[src/rtl/pulse_pkg.sv]
// Shared definitions for the pulse stretcher: FSM state encoding and
// the helper that sizes the shared down-counter.
package pulse_pkg;

  // FSM states. Encoding 2'b11 is unused and recovers to ST_IDLE.
  typedef enum logic [1:0] {
    ST_IDLE = 2'b00,
    ST_HIGH = 2'b01,
    ST_HOLD = 2'b10
  } state_t;

  // Counter width: wide enough to hold WIDTH-1 and HOLDOFF-1, never
  // narrower than one bit.
  function automatic int cnt_width(input int width, input int holdoff);
    int m;
    m = (width > holdoff) ? width : holdoff;
    if (m < 2) begin
      m = 2;
    end else begin
      m = m;
    end
    return $clog2(m);
  endfunction

endpackage : pulse_pkg

[src/rtl/pulse_stretcher.sv]
// Pulse stretcher: turns a one-cycle tick into a level pulse exactly WIDTH
// cycles long, followed by a forced-low holdoff of HOLDOFF cycles. A single
// down-counter times both the high phase and the holdoff phase. Also emits
// registered rise/fall ticks, a busy indication and a missed-tick flag.
module pulse_stretcher
  import pulse_pkg::*;
#(
  parameter int WIDTH     = 4,
  parameter int HOLDOFF   = 2,
  parameter int RETRIGGER = 0
) (
  input  logic clk,
  input  logic reset,
  input  logic tick,
  output logic level,
  output logic rise,
  output logic fall,
  output logic busy,
  output logic missed
);

  localparam int CW = cnt_width(WIDTH, HOLDOFF);

  // Reload values for the two timed phases.
  localparam logic [CW-1:0] WIDTH_LOAD = CW'(WIDTH - 1);
  localparam logic [CW-1:0] HOLD_LOAD  = CW'((HOLDOFF > 0) ? (HOLDOFF - 1) : 0);
  localparam logic [CW-1:0] CNT_ZERO   = CW'(0);
  localparam logic [CW-1:0] CNT_ONE    = CW'(1);
  localparam bit            RETRIG     = (RETRIGGER != 0);
  localparam bit            HAS_HOLD   = (HOLDOFF > 0);

  state_t        state;
  logic [CW-1:0] cnt;
  logic          rise_r;
  logic          fall_r;
  logic          missed_r;

  // Main FSM: state, shared counter and the registered event ticks.
  always_ff @(posedge clk or posedge reset) begin
    if (reset) begin
      state    <= ST_IDLE;
      cnt      <= CNT_ZERO;
      rise_r   <= 1'b0;
      fall_r   <= 1'b0;
      missed_r <= 1'b0;
    end else begin
      // Event ticks are single-cycle unless re-armed below.
      rise_r   <= 1'b0;
      fall_r   <= 1'b0;
      missed_r <= 1'b0;
      case (state)
        ST_IDLE: begin
          if (tick) begin
            state  <= ST_HIGH;
            cnt    <= WIDTH_LOAD;
            rise_r <= 1'b1;
          end else begin
            state  <= ST_IDLE;
            cnt    <= cnt;
          end
        end

        ST_HIGH: begin
          if (cnt != CNT_ZERO) begin
            // Still inside the high window.
            if (tick && RETRIG) begin
              cnt <= WIDTH_LOAD;
            end else begin
              cnt      <= cnt - CNT_ONE;
              missed_r <= tick;
            end
          end else if (tick && RETRIG) begin
            // Last high cycle but retriggered: extend without a new rise.
            cnt <= WIDTH_LOAD;
          end else begin
            // Pulse ends; a tick arriving now cannot start a new one.
            fall_r   <= 1'b1;
            missed_r <= tick;
            if (HAS_HOLD) begin
              state <= ST_HOLD;
              cnt   <= HOLD_LOAD;
            end else begin
              state <= ST_IDLE;
              cnt   <= CNT_ZERO;
            end
          end
        end

        ST_HOLD: begin
          if (cnt != CNT_ZERO) begin
            cnt      <= cnt - CNT_ONE;
            missed_r <= tick;
          end else if (tick) begin
            // Last holdoff cycle: accept so the low time is exactly HOLDOFF.
            state  <= ST_HIGH;
            cnt    <= WIDTH_LOAD;
            rise_r <= 1'b1;
          end else begin
            state <= ST_IDLE;
            cnt   <= CNT_ZERO;
          end
        end

        default: begin
          state <= ST_IDLE;
          cnt   <= CNT_ZERO;
        end
      endcase
    end
  end

  // Moore decodes of the state register.
  assign level  = (state == ST_HIGH);
  assign busy   = (state != ST_IDLE);
  assign rise   = rise_r;
  assign fall   = fall_r;
  assign missed = missed_r;

endmodule : pulse_stretcher

[config.mk]
export PLATFORM = ihp-sg13g2
export DESIGN_NAME = pulse_stretcher
export DESIGN_NICKNAME = d
export VERILOG_FILES = /design/src/rtl/pulse_pkg.sv /design/src/rtl/pulse_stretcher.sv
export SDC_FILE = /design/constraint.sdc
export NUM_CORES = 1
export LEC_CHECK = 0
export BUFFER_PORTS_ARGS = -buffer_cell sg13g2_buf_1
export CORE_AREA = 20 20 83 86
export CTS_CLUSTER_DIAMETER = 30
export DETAILED_ROUTE_END_ITERATION = 8
export DIE_AREA = 0 0 103 106
export PLACE_DENSITY_LB_ADDON = 0.3
export SLEW_MARGIN = 20
export SYNTH_ARGS = -nofsm -noshare
export SYNTH_HDL_FRONTEND = slang
export SYNTH_SLANG_ARGS = --single-unit
export TNS_END_PERCENT = 50
[constraint.sdc]
create_clock -name clk -period 0.8 [get_ports clk]
set_input_delay 0.24 -clock clk [delete_from_list [all_inputs] [get_ports clk]]
set_output_delay 0.24 -clock clk [all_outputs]
set_load 0.01 [all_outputs]
[ihp-sg13g2_excerpts/config.mk]
# Some lines of ihp-sg13g2/config.mk
# The design's config.mk overrides what is set with ?=.
export DONT_USE_CELLS += \
sg13g2_lgcp_1 \
sg13g2_sighold \
sg13g2_slgcp_1 \
sg13g2_dfrbp_2
export MIN_ROUTING_LAYER    ?= Metal2
export MAX_ROUTING_LAYER    ?= Metal5
[ihp-sg13g2_excerpts/tech.lef]
# Some lines of ihp-sg13g2/lef/sg13g2_tech.lef
LAYER Metal1
  TYPE ROUTING ;
  DIRECTION HORIZONTAL ;
  PITCH 0.42 ;
  WIDTH 0.16 ;
END Metal1
LAYER Metal2
  TYPE ROUTING ;
  DIRECTION VERTICAL ;
  PITCH 0.48 ;
  WIDTH 0.20 ;
END Metal2
LAYER Metal3
  TYPE ROUTING ;
  DIRECTION HORIZONTAL ;
  PITCH 0.42 ;
  WIDTH 0.20 ;
END Metal3
LAYER Metal4
  TYPE ROUTING ;
  DIRECTION VERTICAL ;
  PITCH 0.48 ;
  WIDTH 0.20 ;
END Metal4
LAYER Metal5
  TYPE ROUTING ;
  DIRECTION HORIZONTAL ;
  PITCH 0.42 ;
  WIDTH 0.20 ;
END Metal5
# Some lines of ihp-sg13g2/lef/sg13g2_stdcell.lef
SITE CoreSite
  CLASS CORE ;
  SIZE 0.48 BY 3.78 ;
END CoreSite
[ihp-sg13g2_excerpts/setRC.tcl]
# Some lines of ihp-sg13g2/setRC.tcl
# Resistance in kohm and capacitance in pF, per um of wire. Final timing uses extracted values instead.
set_layer_rc -layer Metal2 -resistance 2.53519E-03 -capacitance 1.69121E-04
set_layer_rc -layer Metal3 -resistance 1.54329E-03 -capacitance 1.82832E-04
set_layer_rc -layer Metal4 -resistance 6.31424E-04 -capacitance 1.66454E-04
set_layer_rc -layer Metal5 -resistance 6.84051E-04 -capacitance 8.57431E-05
set_wire_rc -signal -resistance 2.07259E-03 -capacitance 1.73072E-04
set_wire_rc -clock -resistance 2.48603E-03 -capacitance 1.44812E-04
[ihp-sg13g2_excerpts/cells.lib]
/* Excerpt of the cell library that the flow read, with its values unchanged. Cells: for some kinds
   of gate, the type with the most total area after synthesis (run 1). Some cells of the worst setup
   path after synthesis (run 1) are included. Some of that path's arcs have their delay table, with
   only the index points near the path's slews and loads. Where several tables fit an arc's edges,
   the slowest sets its delay; tables that set no delay on this path are left out. The other tables
   are samples, cut to their first index points. Other cells, attributes and tables are omitted. */
/* ihp-sg13g2/lib/sg13g2_stdcell_typ_1p20V_25C.lib */
library (sg13g2_stdcell_typ_1p20V_25C) {
  delay_model : table_lookup;
  capacitive_load_unit (1,pf);
  leakage_power_unit : "1pW";
  time_unit : "1ns";
  voltage_unit : "1V";
  input_threshold_pct_fall : 50;
  input_threshold_pct_rise : 50;
  nom_temperature : 25;
  nom_voltage : 1.2;
  output_threshold_pct_fall : 50;
  output_threshold_pct_rise : 50;
  slew_lower_threshold_pct_fall : 20;
  slew_lower_threshold_pct_rise : 20;
  slew_upper_threshold_pct_fall : 80;
  slew_upper_threshold_pct_rise : 80;
  operating_conditions (sg13g2_stdcell_typ_1p20V_25C) {
    process : 1;
    temperature : 25;
    voltage : 1.2;
  }
  lu_table_template (TIMING_DELAY_7x7ds1) {
    variable_1 : input_net_transition;
    variable_2 : total_output_net_capacitance;
  }
  power_lut_template (passive_POWER_7x1ds1) {
    variable_1 : input_transition_time;
  }
  cell (sg13g2_a21o_1) {
    area : 12.7008;
    pin (X) {
      direction : "output";
      function : "((A1*A2)+B1)";
      timing () {
        related_pin : "B1";
        timing_sense : positive_unate;
        timing_type : combinational;
        when : "(A1 * !A2)";
        cell_rise (TIMING_DELAY_7x7ds1) {
          index_1 ("0.0186, 0.0966");
          index_2 ("0.001, 0.0234");
          values ( \
            "0.0528939, 0.119182", \
            "0.0869486, 0.154797" \
          );
        }
      }
    }
    pin (A1) {
      direction : "input";
      capacitance : 0.00271758;
    }
    pin (A2) {
      direction : "input";
      capacitance : 0.00280734;
    }
    pin (B1) {
      direction : "input";
      capacitance : 0.00263163;
    }
  }
  cell (sg13g2_buf_8) {
    area : 23.5872;
    cell_leakage_power : 692.69;
    pin (X) {
      direction : "output";
      function : "A";
    }
    pin (A) {
      direction : "input";
      capacitance : 0.00856578;
    }
  }
  cell (sg13g2_dfrbpq_1) {
    area : 48.9888;
    cell_leakage_power : 510.516;
    pin (Q) {
      direction : "output";
      function : "IQ";
      timing () {
        related_pin : "CLK";
        timing_sense : non_unate;
        timing_type : rising_edge;
        cell_fall (TIMING_DELAY_7x7ds1) {
          index_1 ("0.0186, 0.0966");
          index_2 ("0.001, 0.0234");
          values ( \
            "0.154285, 0.209118", \
            "0.191894, 0.246853" \
          );
        }
      }
    }
    pin (CLK) {
      direction : "input";
      capacitance : 0.00276968;
      internal_power () {
        rise_power (passive_POWER_7x1ds1) {
          index_1 ("0.0186, 0.0966");
          values ( \
            "0.0110468, 0.0106605" \
          );
        }
      }
    }
    pin (D) {
      direction : "input";
      capacitance : 0.00141962;
    }
    pin (RESET_B) {
      direction : "input";
      capacitance : 0.00508666;
    }
    ff (IQ,IQN) {
      clear : "RESET_B'";
      clocked_on : "CLK";
      next_state : "D";
    }
  }
  cell (sg13g2_inv_1) {
    area : 5.4432;
    cell_leakage_power : 63.0032;
    pin (Y) {
      direction : "output";
      function : "!(A)";
    }
    pin (A) {
      direction : "input";
      capacitance : 0.00286745;
    }
  }
  cell (sg13g2_nor2b_2) {
    area : 12.7008;
    pin (Y) {
      direction : "output";
      function : "!(A+!B_N)";
      timing () {
        related_pin : "B_N";
        timing_sense : positive_unate;
        timing_type : combinational;
        cell_rise (TIMING_DELAY_7x7ds1) {
          index_1 ("0.0186, 0.0966, 0.174");
          index_2 ("0.001, 0.0468, 0.078");
          values ( \
            "0.0785573, 0.213982, 0.30378", \
            "0.116584, 0.252127, 0.34221", \
            "0.14183, 0.278166, 0.368214" \
          );
        }
      }
    }
    pin (A) {
      direction : "input";
      capacitance : 0.00567165;
    }
    pin (B_N) {
      direction : "input";
      capacitance : 0.00268047;
    }
  }
  cell (sg13g2_o21ai_1) {
    area : 9.072;
    cell_leakage_power : 126.64;
    pin (Y) {
      direction : "output";
      function : "!((A1+A2)*B1)";
      timing () {
        related_pin : "A1";
        timing_sense : negative_unate;
        timing_type : combinational;
        cell_rise (TIMING_DELAY_7x7ds1) {
          index_1 ("0.0186, 0.0966");
          index_2 ("0.001, 0.0234");
          values ( \
            "0.0668415, 0.223627", \
            "0.0953483, 0.256032" \
          );
        }
      }
    }
    pin (A1) {
      direction : "input";
      capacitance : 0.00337155;
    }
    pin (A2) {
      direction : "input";
      capacitance : 0.0033406;
    }
    pin (B1) {
      direction : "input";
      capacitance : 0.00320963;
    }
  }
}
After elaboration in Yosys (flattened, before gate mapping) --
Index checks and enable logic that the tools add are counted.
Storage, ports and cells: flip-flop bits (word level) 7, input port bits 3, logic and storage cells 31
Cells by class: add/sub/neg operators 1, eq/ne operators 5, multiplexer cells 16, reduce and logical (&&, ||, !) cells 4
Operators with widths (number):
- two-way mux 2 bit | 6
- case mux 2 bit (3 select lines) | 2
- two-way mux 1 bit | 6
- inequality test 2 bit, second input constant | 3
- case mux 1 bit (2 select lines) | 2
- nonzero test 2 bit | 2
- == test 2 x 1 -> 1 bit, second input constant | 1
- == test 2 bit, second input constant | 1
- logical NOT 2 bit | 1
- AND reduction 2 bit | 1
- subtractor 2 x 1 -> 2 bit, second input constant | 1

Logic depth before layout (Yosys ltp) --
Gate-level depths: netlist (run 1).
depth in word-level cells 3, mapped depth 4, depth with buffers taken out 3

Worst setup path before layout (run 1) --
Ideal clock, no wire load.
kind reg2reg, start point register cnt[0], end point register cnt[1], library setup time 0.117 ns, arrival 0.569 ns, path slack 0.114 ns, cell stages (with the launch flop) 4, path buffers 0, period minus slack after synthesis 0.686 ns, cell sequence dfrbpq_1 > o21ai_1 > nor2b_2 > a21o_1
On the way: cells in the longest elaborated chain, start to end 3
RTL lines:
- start, declared | line pulse_stretcher.sv:33 | logic [CW-1:0] cnt;
- start signal, assigned | line pulse_stretcher.sv:59 | cnt <= cnt;
- start signal, assigned | line pulse_stretcher.sv:69 | cnt <= cnt - CNT_ONE;
- start signal, assigned | line pulse_stretcher.sv:91 | cnt <= cnt - CNT_ONE;
- subtractor 2 x 1 -> 2 bit / nonzero test 2 bit (equally long branches)
- two-way mux 2 bit (on tied branches) | line pulse_stretcher.sv:90, pulse_stretcher.sv:64
- case mux 2 bit (3 select lines) (*) | line pulse_stretcher.sv:51 | case (state)
Mark *: on every way between the ends. The rest lies on a longest branch, timed or not. A chain may end at the register's enable or synchronous reset.

Worst setup path after layout (run 1) --
start point register state[0], end point output port busy
On the way: cells in the longest elaborated chain, start to end 1
RTL lines:
- start, declared | line pulse_stretcher.sv:32 | state_t state;
- start signal, assigned | line pulse_stretcher.sv:41 | state <= ST_IDLE;
- start signal, assigned | line pulse_stretcher.sv:54 | state <= ST_HIGH;
- start signal, assigned | line pulse_stretcher.sv:58 | state <= ST_IDLE;
- nonzero test 2 bit | line pulse_stretcher.sv:114 | assign busy = (state != ST_IDLE);
- end, declared | line pulse_stretcher.sv:18 | output logic busy,
No other way between the ends.

Cells and area after synthesis (run 1), for the excerpt's cell types --
Cells by type:
- dfrbpq_1 | number 7, area 342.9 µm²
- o21ai_1 | number 5, area 45.4 µm²
- buf_8 | number 1, area 23.6 µm²
- inv_1 | number 4, area 21.8 µm²
- a21o_1 | number 1, area 12.7 µm²
- nor2b_2 | number 1, area 12.7 µm²
- types not in the excerpt (8) | number 12, area 117.9 µm²
- total | number 31, area 577.0 µm²

Cell delays on the worst setup path before layout (run 1) --
Ideal clock, no wire load.
Start of the path: kind reg2reg, clock arrival at the launching flip-flop 0.0000 ns
Arcs:
- dfrbpq_1 | timing arc CLK -> Q, transitions rise -> fall, input slew 0.0000 ns, output load 0.0206 pF, arc delay 0.1932 ns
- o21ai_1 | timing arc A1 -> Y, transitions fall -> rise, input slew 0.0706 ns, output load 0.0122 pF, arc delay 0.1653 ns
- nor2b_2 | timing arc B_N -> Y, transitions rise -> rise, input slew 0.1571 ns, output load 0.0041 pF, arc delay 0.1456 ns
- a21o_1 | timing arc B1 -> X, transitions rise -> rise, input slew 0.0436 ns, output load 0.0014 pF, arc delay 0.0650 ns
End of the path: arrival 0.5692 ns, required time 0.6832 ns, path slack 0.1141 ns

==> impl_metrics.csv, run 1 <==
group,metric,value,unit
power,finalPower,1.43,mW
sta,fin_crit,795,ps
cts,cts.htree.levels,1,
floorplan,die_y,106,um
drt,vias,257,
setup_path,worstReg2RegEnd,"cnt[1]",
hold_path,worst_hold_startpoint,"tick",
synthesis,yosysTopAreaCell,"dfrbpq_1",
drt,remaining_drc_errors,0,
sta,post-route-period-util,0.994,
floorplan,rows,16,
setup_path,crit_arrival,550,ps
power,p_leak,192,nW
synthesis,synth-seq-cells,7,
floorplan,io_pins,8,
floorplan,die_w,103,um
setup_path,endpoint_kind,"output pin",
setup_path,cpMaxStageDelayCell,"dfrbpq_2",
power,clockPowerShare,0.109,
grt,grt_pass1_wl,1720,um
cts,ctsLongestPathBuffers,2,
setup_path,cp_cell_sequence,"or2_1, buf_2",
sta,setup_viol,0,
sta,hold_ws,272,ps
drt,antenna_left,0,
setup_path,reg2reg_slack,40,ps
synthesis,synth-seq-area-share,0.594,
power,power_frac_seq,0.524,
sta,finalMaxSlewViolations,0,
finish,antennaDiodeCount,0,
power,p_sw,0.393,mW
floorplan,start_util,0.153,
setup_path,worstReg2RegStart,"state[1]",
setup_path,slowest_delay,200,ps
drt,via_per_inst,5.24,
drt,wl_per_cell,21.9,um
hold_path,hp-class,"in2reg",
synthesis,synth.top_cell.area_share,0.594,
synthesis,yosys_warnings,1,
synthesis,synthesis.nets,34,
setup_path,cp.buffers_inverters,1,
sta,tightest_slew,210,ps
finish,synthToLayoutAreaGrowth,21.7,%
setup_path,required,560,ps
sta,finalHoldViolCount,0,
status,status,"finished clean",
drt,drt-pass1-iter-count,4,
synthesis,synth.distinct_cells,14,
cts,cts.clk_slew.worst_paths,40,ps
grt,grt-ovfl-total,0,
power,ir_drop,4310,uV
placement,port_buffers,7,
floorplan,taps,0,
synthesis,synth_area_leaders,"dfrbpq_1 59%, o21ai_1 7.9%, buf_8 4.1%",
power,netSwitchingFraction,0.275,
setup_path,cpLargestDelayFamily,"flip-flops",
drt,wl,1070,um
grt,grt_use_total,0.0160,
setup_path,worst-path-stages,2,
synthesis,synth-main-ff-cell,"dfrbpq_1",
setup_path,worstRegToRegCells,4,
synthesis,yosysMostFrequentCell,"dfrbpq_1",
cts,root_buffer,"buf_2",
hold_path,hold-path-cell-count,2,
power,pwr-share-comb,0.367,
grt,grt_pass1_vias,264,
floorplan,dieArea,0.0109,sq mm
setup_path,cp_max_fo,4,
cts,clock_sinks,7,
grt,grt_max_degree,8,
setup_path,start_kind,"flip-flop",
finish,num-nets-final,53,
sta,finClkSkew,0.676,ps
placement,gp_congestion,0.474,
sta,final.setup.tns,0,ps
finish,drive_gt1_frac,0.184,
placement,post-dp-hpwl,790,um
cts,cts_tree,"built",
setup_path,critPathKind,"reg2out",
sta,rsz0062_at_grt,"true",
power,p_int,1.04,mW
cts,cts_buffers,3,
grt,antenna_found_initial,0,
floorplan,core,0.00377,sq mm
synthesis,synth_area,577,sq um
sta,slew_headroom,0.916,
sta,drv_fanout,0,
drt,drt_first_iter_violations,48,
run,maxCapViolCount,0,
synthesis,ys_top_cells_by_count,"7 x dfrbpq_1, 5 x o21ai_1, 4 x inv_1",
synthesis,synth_cells,31,
power,p_per_area,2040,mW/mm^2
sta,fmax,1260,MHz
hold_path,hold-path-endpoint,"missed",
synthesis,synth_area_per_cell,18.6,sq um
cts,worstSkewPairLatency,150,ps
[metal layers]
metal,share of wire,up-vias,global-route usage,wire length [um]
Metal2,0.55,107,0.0437,591
Metal1,-,142,-,-
Metal4,0.039,0,0,42
Metal5,0,-,0,0
Metal3,0.41,8,0.0234,439
[through the flow]
stage,area (sq um),setup WS (ps),utilization,cells
2_1_floorplan,577,114,-,31
3_3_place_gp,626,58.8,0.166,40
3_5_place_dp,626,81.3,0.166,40
4_1_cts,695,-2.01,0.184,48
5_1_grt,702,-48.5,0.186,49
6_report,702,5.03,0.186,49
[worst max-delay path by stage]
stage,startpoint,to,slack [ps]
2_1_floorplan,cnt[0],cnt[1],110
3_3_place_gp,cnt[0],cnt[1],60
3_5_place_dp,cnt[0],cnt[1],80
4_1_cts,state[0],busy,-2
5_1_grt,state[1],level,-50
6_report,state[0],busy,5
[registers in the layout (all words and copies together), names as in the netlist]
name    cells
cnt         2
missed      1
fall        1
state       2
rise        1
[cell type report]
class	instances	area [sq um]
Clock buffer	3	27.2
Clock inverter	1	5.44
Fill cell	285	3070
Inverter	4	21.8
Multi-Input combinational cell	19	189
Sequential cell	7	347
Timing Repair Buffer	15	112
[timing repair]
| item | CTS | global route |
|---|---|---|
| setup endpoints to repair | 2 | 4 |
| resized for setup | 4 | 0 |
| setup buffers | 4 | 1 |
| hold buffers | 0 | 0 |
[kinds of logic (layout without fill, tap and decap cells)]
logic type / count (synthesis) / in the layout / share of synthesized area
buffers and inverters: 5 / 23 / 0.0786
and+or+nand+nor: 10 / 10 / 0.170
xor gates and xnor gates: 1 / 1 / 0.0252
DFF: 7 / 7 / 0.594
AOI/OAI and AO/OA: 8 / 8 / 0.132
[power by group through the flow]
stage / Sequential (mW) / Clock [mW] / Combinational, mW
after floorplan: 0.774 / 0 / 0.321
after global placement: 0.763 / 0 / 0.439
after detailed placement: 0.769 / 0 / 0.436
after CTS: 0.751 / 0.163 / 0.521
after global routing: 0.763 / 0.181 / 0.597
final: 0.750 / 0.156 / 0.525
[worst register-to-register path: stages (launching register included)]
cell and delay, ps:
dfrbpq_2 200, buf_1 100, o21ai_1 130, nor2b_2 120, a21o_1 100
[layout by cell type (no fill, tap or decap)]
cell type / instances
buf_1: 13
inv_1: 5
o21ai_1: 5
buf_2: 5
dfrbpq_1: 5
or2_1: 2
and2_1: 2
nand2b_1: 2
a21oi_1: 2
dfrbpq_2: 2
nor2_1: 1
nor3_1: 1
nor2b_2: 1
a21o_1: 1
xnor2_1: 1
or3_2: 1
No activity file was read; power rests on OpenSTA's default activity.
==> inputs of run 2 (changes only) <==
Settings changed: REMOVE_ABC_BUFFERS set to 1.
==> impl_metrics.csv, run 2 (same netlist as run 1, synthesis figures left out) <==
group,metric,value,unit
placement,post-dp-hpwl,769,um
sta,rsz0062_at_grt,"true",
floorplan,die_w,103,um
finish,layout_commonest_cell,"buf_1",
cts,cts.clk_slew.worst_paths,50,ps
power,pwr-share-comb,0.390,
floorplan,taps,0,
cts,ctsLongestPathBuffers,2,
setup_path,required,560,ps
floorplan,dieArea,0.0109,sq mm
setup_path,critPathKind,"reg2out",
setup_path,cp_cell_sequence,"or2_1, buf_2",
finish,drive_gt1_frac,0.212,
setup_path,start_kind,"flip-flop",
grt,antenna_found_initial,0,
power,power_frac_seq,0.504,
grt,grt_max_degree,8,
drt,drt-pass1-iter-count,3,
finish,antennaDiodeCount,0,
run,maxCapViolCount,0,
sta,setup_viol,1,
drt,wl_per_cell,20.5,um
floorplan,die_y,106,um
cts,cts_buffers,3,
drt,drt_first_iter_violations,14,
placement,dp_cells,42,
setup_path,crit_arrival,560,ps
placement,port_buffers,7,
hold_path,hp-class,"in2reg",
grt,grt_pass1_wl,1650,um
sta,finalHoldViolCount,0,
cts,postCtsHoldBufs,0,
sta,drv_fanout,0,
sta,hold_ws,277,ps
sta,final.setup.tns,-0.571,ps
finish,fin_cells,52,
grt,grt-ovfl-total,0,
drt,wl,1070,um
cts,worstSkewPairLatency,150,ps
finish,n_fill_cell,284,
sta,finClkSkew,5.69,ps
placement,dp_slack,51.7,ps
floorplan,rows,16,
setup_path,endpoint_kind,"output pin",
drt,wl_metal4,17,um
placement,gp_congestion,0.477,
sta,worst_slack,-0.571,ps
sta,fmax,1250,MHz
drt,antenna_left,0,
power,p_per_area,2030,mW/mm^2
power,ir_drop,4190,uV
status,status,"finished, violations left",
power,p_int,1.07,mW
setup_path,cpMaxStageDelayCell,"dfrbpq_2",
drt,via_per_inst,4.96,
grt,grt_use_total,0.0153,
cts,cts.htree.levels,1,
floorplan,core,0.00377,sq mm
floorplan,start_util,0.153,
status,violations,"negative setup slack",
power,finalPower,1.48,mW
power,p_leak,191,nW
finish,synthToLayoutAreaGrowth,27.0,%
setup_path,slowest_delay,200,ps
drt,top_layer_used,"Metal4",
finish,design_area,733,sq um
setup_path,cp_max_fo,4,
finish,num-nets-final,56,
power,clockPowerShare,0.106,
sta,tightest_slew,190,ps
power,netSwitchingFraction,0.278,
drt,drt-metal2-wl,528,um
cts,cts_tree,"built",
sta,post-route-period-util,1.00,
drt,wl_metal3,520,um
power,p_sw,0.413,mW
cts,root_buffer,"buf_2",
finish,final_core_util,0.194,
hold_path,hold-path-cell-count,2,
sta,fin_crit,801,ps
setup_path,worstRegToRegCells,5,
cts,clock_sinks,7,
finish,largestRegisters,"cnt x2, state x2",
sta,finalMaxSlewViolations,0,
floorplan,io_pins,8,
drt,remaining_drc_errors,0,
grt,grt_pass1_vias,265,
sta,slew_headroom,0.924,
finish,final_cell_mix,"15 x buf_1, 6 x buf_2, 5 x inv_1, 5 x o21ai_1, 5 x dfrbpq_1",
placement,post_dp_cell_area,640,sq um
drt,vias,258,
## run 2: cell type report
class / count / area, sq um / share of cell area
clock inverters: 1 / 5.44 / 0.00743
multi-input cells: 19 / 196 / 0.267
repair buffers: 18 / 136 / 0.186
flip-flops and latches: 7 / 347 / 0.473
inverters: 4 / 21.8 / 0.0297
clock buffers: 3 / 27.2 / 0.0371
## run 2: final timing paths
| check | from | endpoint | slack, ps |
|---|---|---|---|
| worst min-delay path | tick | missed | 280 |
| worst max register to register | state[1] | cnt[0] | 60 |
| max in group asynchronous | reset | fall | 330 |
| worst min register to register | cnt[1] | state[0] | 410 |
| worst max-delay path | state[0] | busy | -0.6 |
| min in group asynchronous | reset | state[0] | 440 |
## run 2: layer usage
metal	track usage	vias up
Metal2	0.0340	104
Metal1	-	148
Metal5	0	-
Metal4	0	0
Metal3	0.0280	6
## run 2: power by group through the flow
stage	Combinational (mW)	Clock, mW	Sequential [mW]
floorplan	0.249	0	0.791
global placement	0.458	0	0.759
detailed placement	0.471	0	0.756
CTS	0.552	0.159	0.750
global route	0.643	0.175	0.763
finish	0.579	0.157	0.749
## run 2: worst max-delay path: cells and delay by family (launching register included)
family        cells  cell delay, ps
flops             1             200
buf+inv           1              90
simple gates      1             120
## run 2: timing repair
item,in CTS,in global routing
hold endpoints to repair,0,0
setup buffers,5,2
endpoints found under the setup margin,2,5
gates cloned,0,0
pin swaps,0,1
resized for setup,4,2
==> inputs of run 3 (changes only) <==
Settings changed: SKIP_CTS_REPAIR_TIMING set to 1.
==> impl_metrics.csv, run 3 (same netlist as run 1, synthesis figures left out) <==
group,metric,value,unit
placement,post_dp_cell_area,640,sq um
finish,layout_commonest_cell,"buf_1",
cts,cts_buffers,3,
cts,cts_tree,"built",
sta,finalMaxSlewViolations,0,
status,violations,"negative setup slack",
power,p_sw,0.404,mW
setup_path,worstReg2RegEnd,"missed",
setup_path,cp-startpoint,"state[0]",
drt,drt_first_iter_violations,19,
sta,tightest_slew,190,ps
setup_path,cp_max_fo,5,
setup_path,required,560,ps
finish,fin_cells,51,
finish,synthToLayoutAreaGrowth,25.5,%
finish,design_area,724,sq um
run,maxCapViolCount,0,
cts,root_buffer,"buf_2",
sta,setup_viol,2,
grt,grt_pass1_wl,1470,um
status,status,"finished, violations left",
power,p_int,1.06,mW
setup_path,reg2reg_slack,60,ps
cts,clock_sinks,7,
drt,wl_metal4,0,um
floorplan,die_w,103,um
cts,ctsLongestPathBuffers,2,
sta,rsz0062_at_grt,"true",
placement,dp_slack,51.7,ps
finish,drive_gt1_frac,0.216,
setup_path,worstRegToRegCells,5,
sta,final.setup.tns,-29.9,ps
drt,vias,243,
placement,post-dp-hpwl,769,um
drt,wl_metal3,510,um
grt,grt_pass1_vias,233,
drt,antenna_left,0,
grt,grt_max_degree,8,
power,power_frac_seq,0.517,
finish,final_cell_mix,"15 x buf_1, 5 x o21ai_1, 5 x buf_2, 5 x dfrbpq_1, 4 x inv_1",
power,p_leak,191,nW
grt,antenna_found_initial,0,
floorplan,taps,0,
power,finalPower,1.47,mW
cts,cts.clk_slew.worst_paths,50,ps
power,p_per_area,2030,mW/mm^2
drt,remaining_drc_errors,0,
sta,fin_crit,817,ps
placement,dp_cells,42,
setup_path,start_kind,"flip-flop",
floorplan,rows,16,
setup_path,crit_arrival,580,ps
grt,grt_use_total,0.0139,
drt,via_per_inst,4.76,
sta,post-route-period-util,1.02,
placement,gp_congestion,0.477,
grt,grt-ovfl-total,0,
finish,largestRegisters,"cnt x2, state x2",
sta,finClkSkew,5.80,ps
sta,worst_slack,-16.9,ps
finish,final_core_util,0.192,
power,ir_drop,4620,uV
hold_path,hp-class,"in2reg",
finish,num-nets-final,55,
sta,slew_headroom,0.924,
power,netSwitchingFraction,0.275,
setup_path,worstReg2RegStart,"state[1]",
power,pwr-share-comb,0.375,
setup_path,critPathKind,"reg2out",
floorplan,io_pins,8,
placement,port_buffers,7,
cts,cts.htree.levels,1,
sta,hold_ws,273,ps
setup_path,endpoint_kind,"output pin",
finish,antennaDiodeCount,0,
floorplan,start_util,0.153,
drt,wl_per_cell,20.5,um
drt,drt-metal2-wl,536,um
setup_path,endpoint,"busy",
cts,worstSkewPairLatency,150,ps
sta,fmax,1220,MHz
floorplan,core,0.00377,sq mm
sta,drv_fanout,0,
floorplan,dieArea,0.0109,sq mm
drt,wl,1050,um
sta,finalHoldViolCount,0,
floorplan,die_y,106,um
drt,drt-pass1-iter-count,3,
power,clockPowerShare,0.107,
[run 3: layer usage]
| metal | vias up | share of wire | global-route usage |
|---|---|---|---|
| Metal5 | - | 0 | 0 |
| Metal4 | 0 | 0 | 0 |
| Metal3 | 0 | 0.49 | 0.0267 |
| Metal2 | 97 | 0.51 | 0.0290 |
| Metal1 | 146 | - | - |
[run 3: area by class of cell]
cell class                 instances  area (sq um)
inverter                           4          23.6
fill                             289          3050
timing repair buffer              17           127
sequential                         7           347
multi-input combinational         19           194
clock buffer                       3          27.2
clock inverter                     1          5.44
[run 3: worst min-delay path by stage]
stage          depth (start not counted)  endpoint  slack, ps  startpoint
2_1_floorplan                          1      fall        290      cnt[1]
3_3_place_gp                           2  state[0]        360    state[0]
3_5_place_dp                           2  state[0]        360    state[0]
4_1_cts                                2    missed        280        tick
5_1_grt                                2    missed        280        tick
6_report                               2    missed        270        tick
[run 3: worst max-delay path: stages (launching register included)]
cell      delay [ps]
dfrbpq_2         210
or2_1            120
buf_2             90
[run 3: power by group through the flow]
stage          registers, mW  logic, mW  clock network (mW)
2_1_floorplan          0.791      0.249                   0
3_5_place_dp           0.756      0.471                   0
6_report               0.760      0.552               0.157
4_1_cts                0.754      0.467               0.159
5_1_grt                0.772      0.611               0.175
3_3_place_gp           0.759      0.458                   0
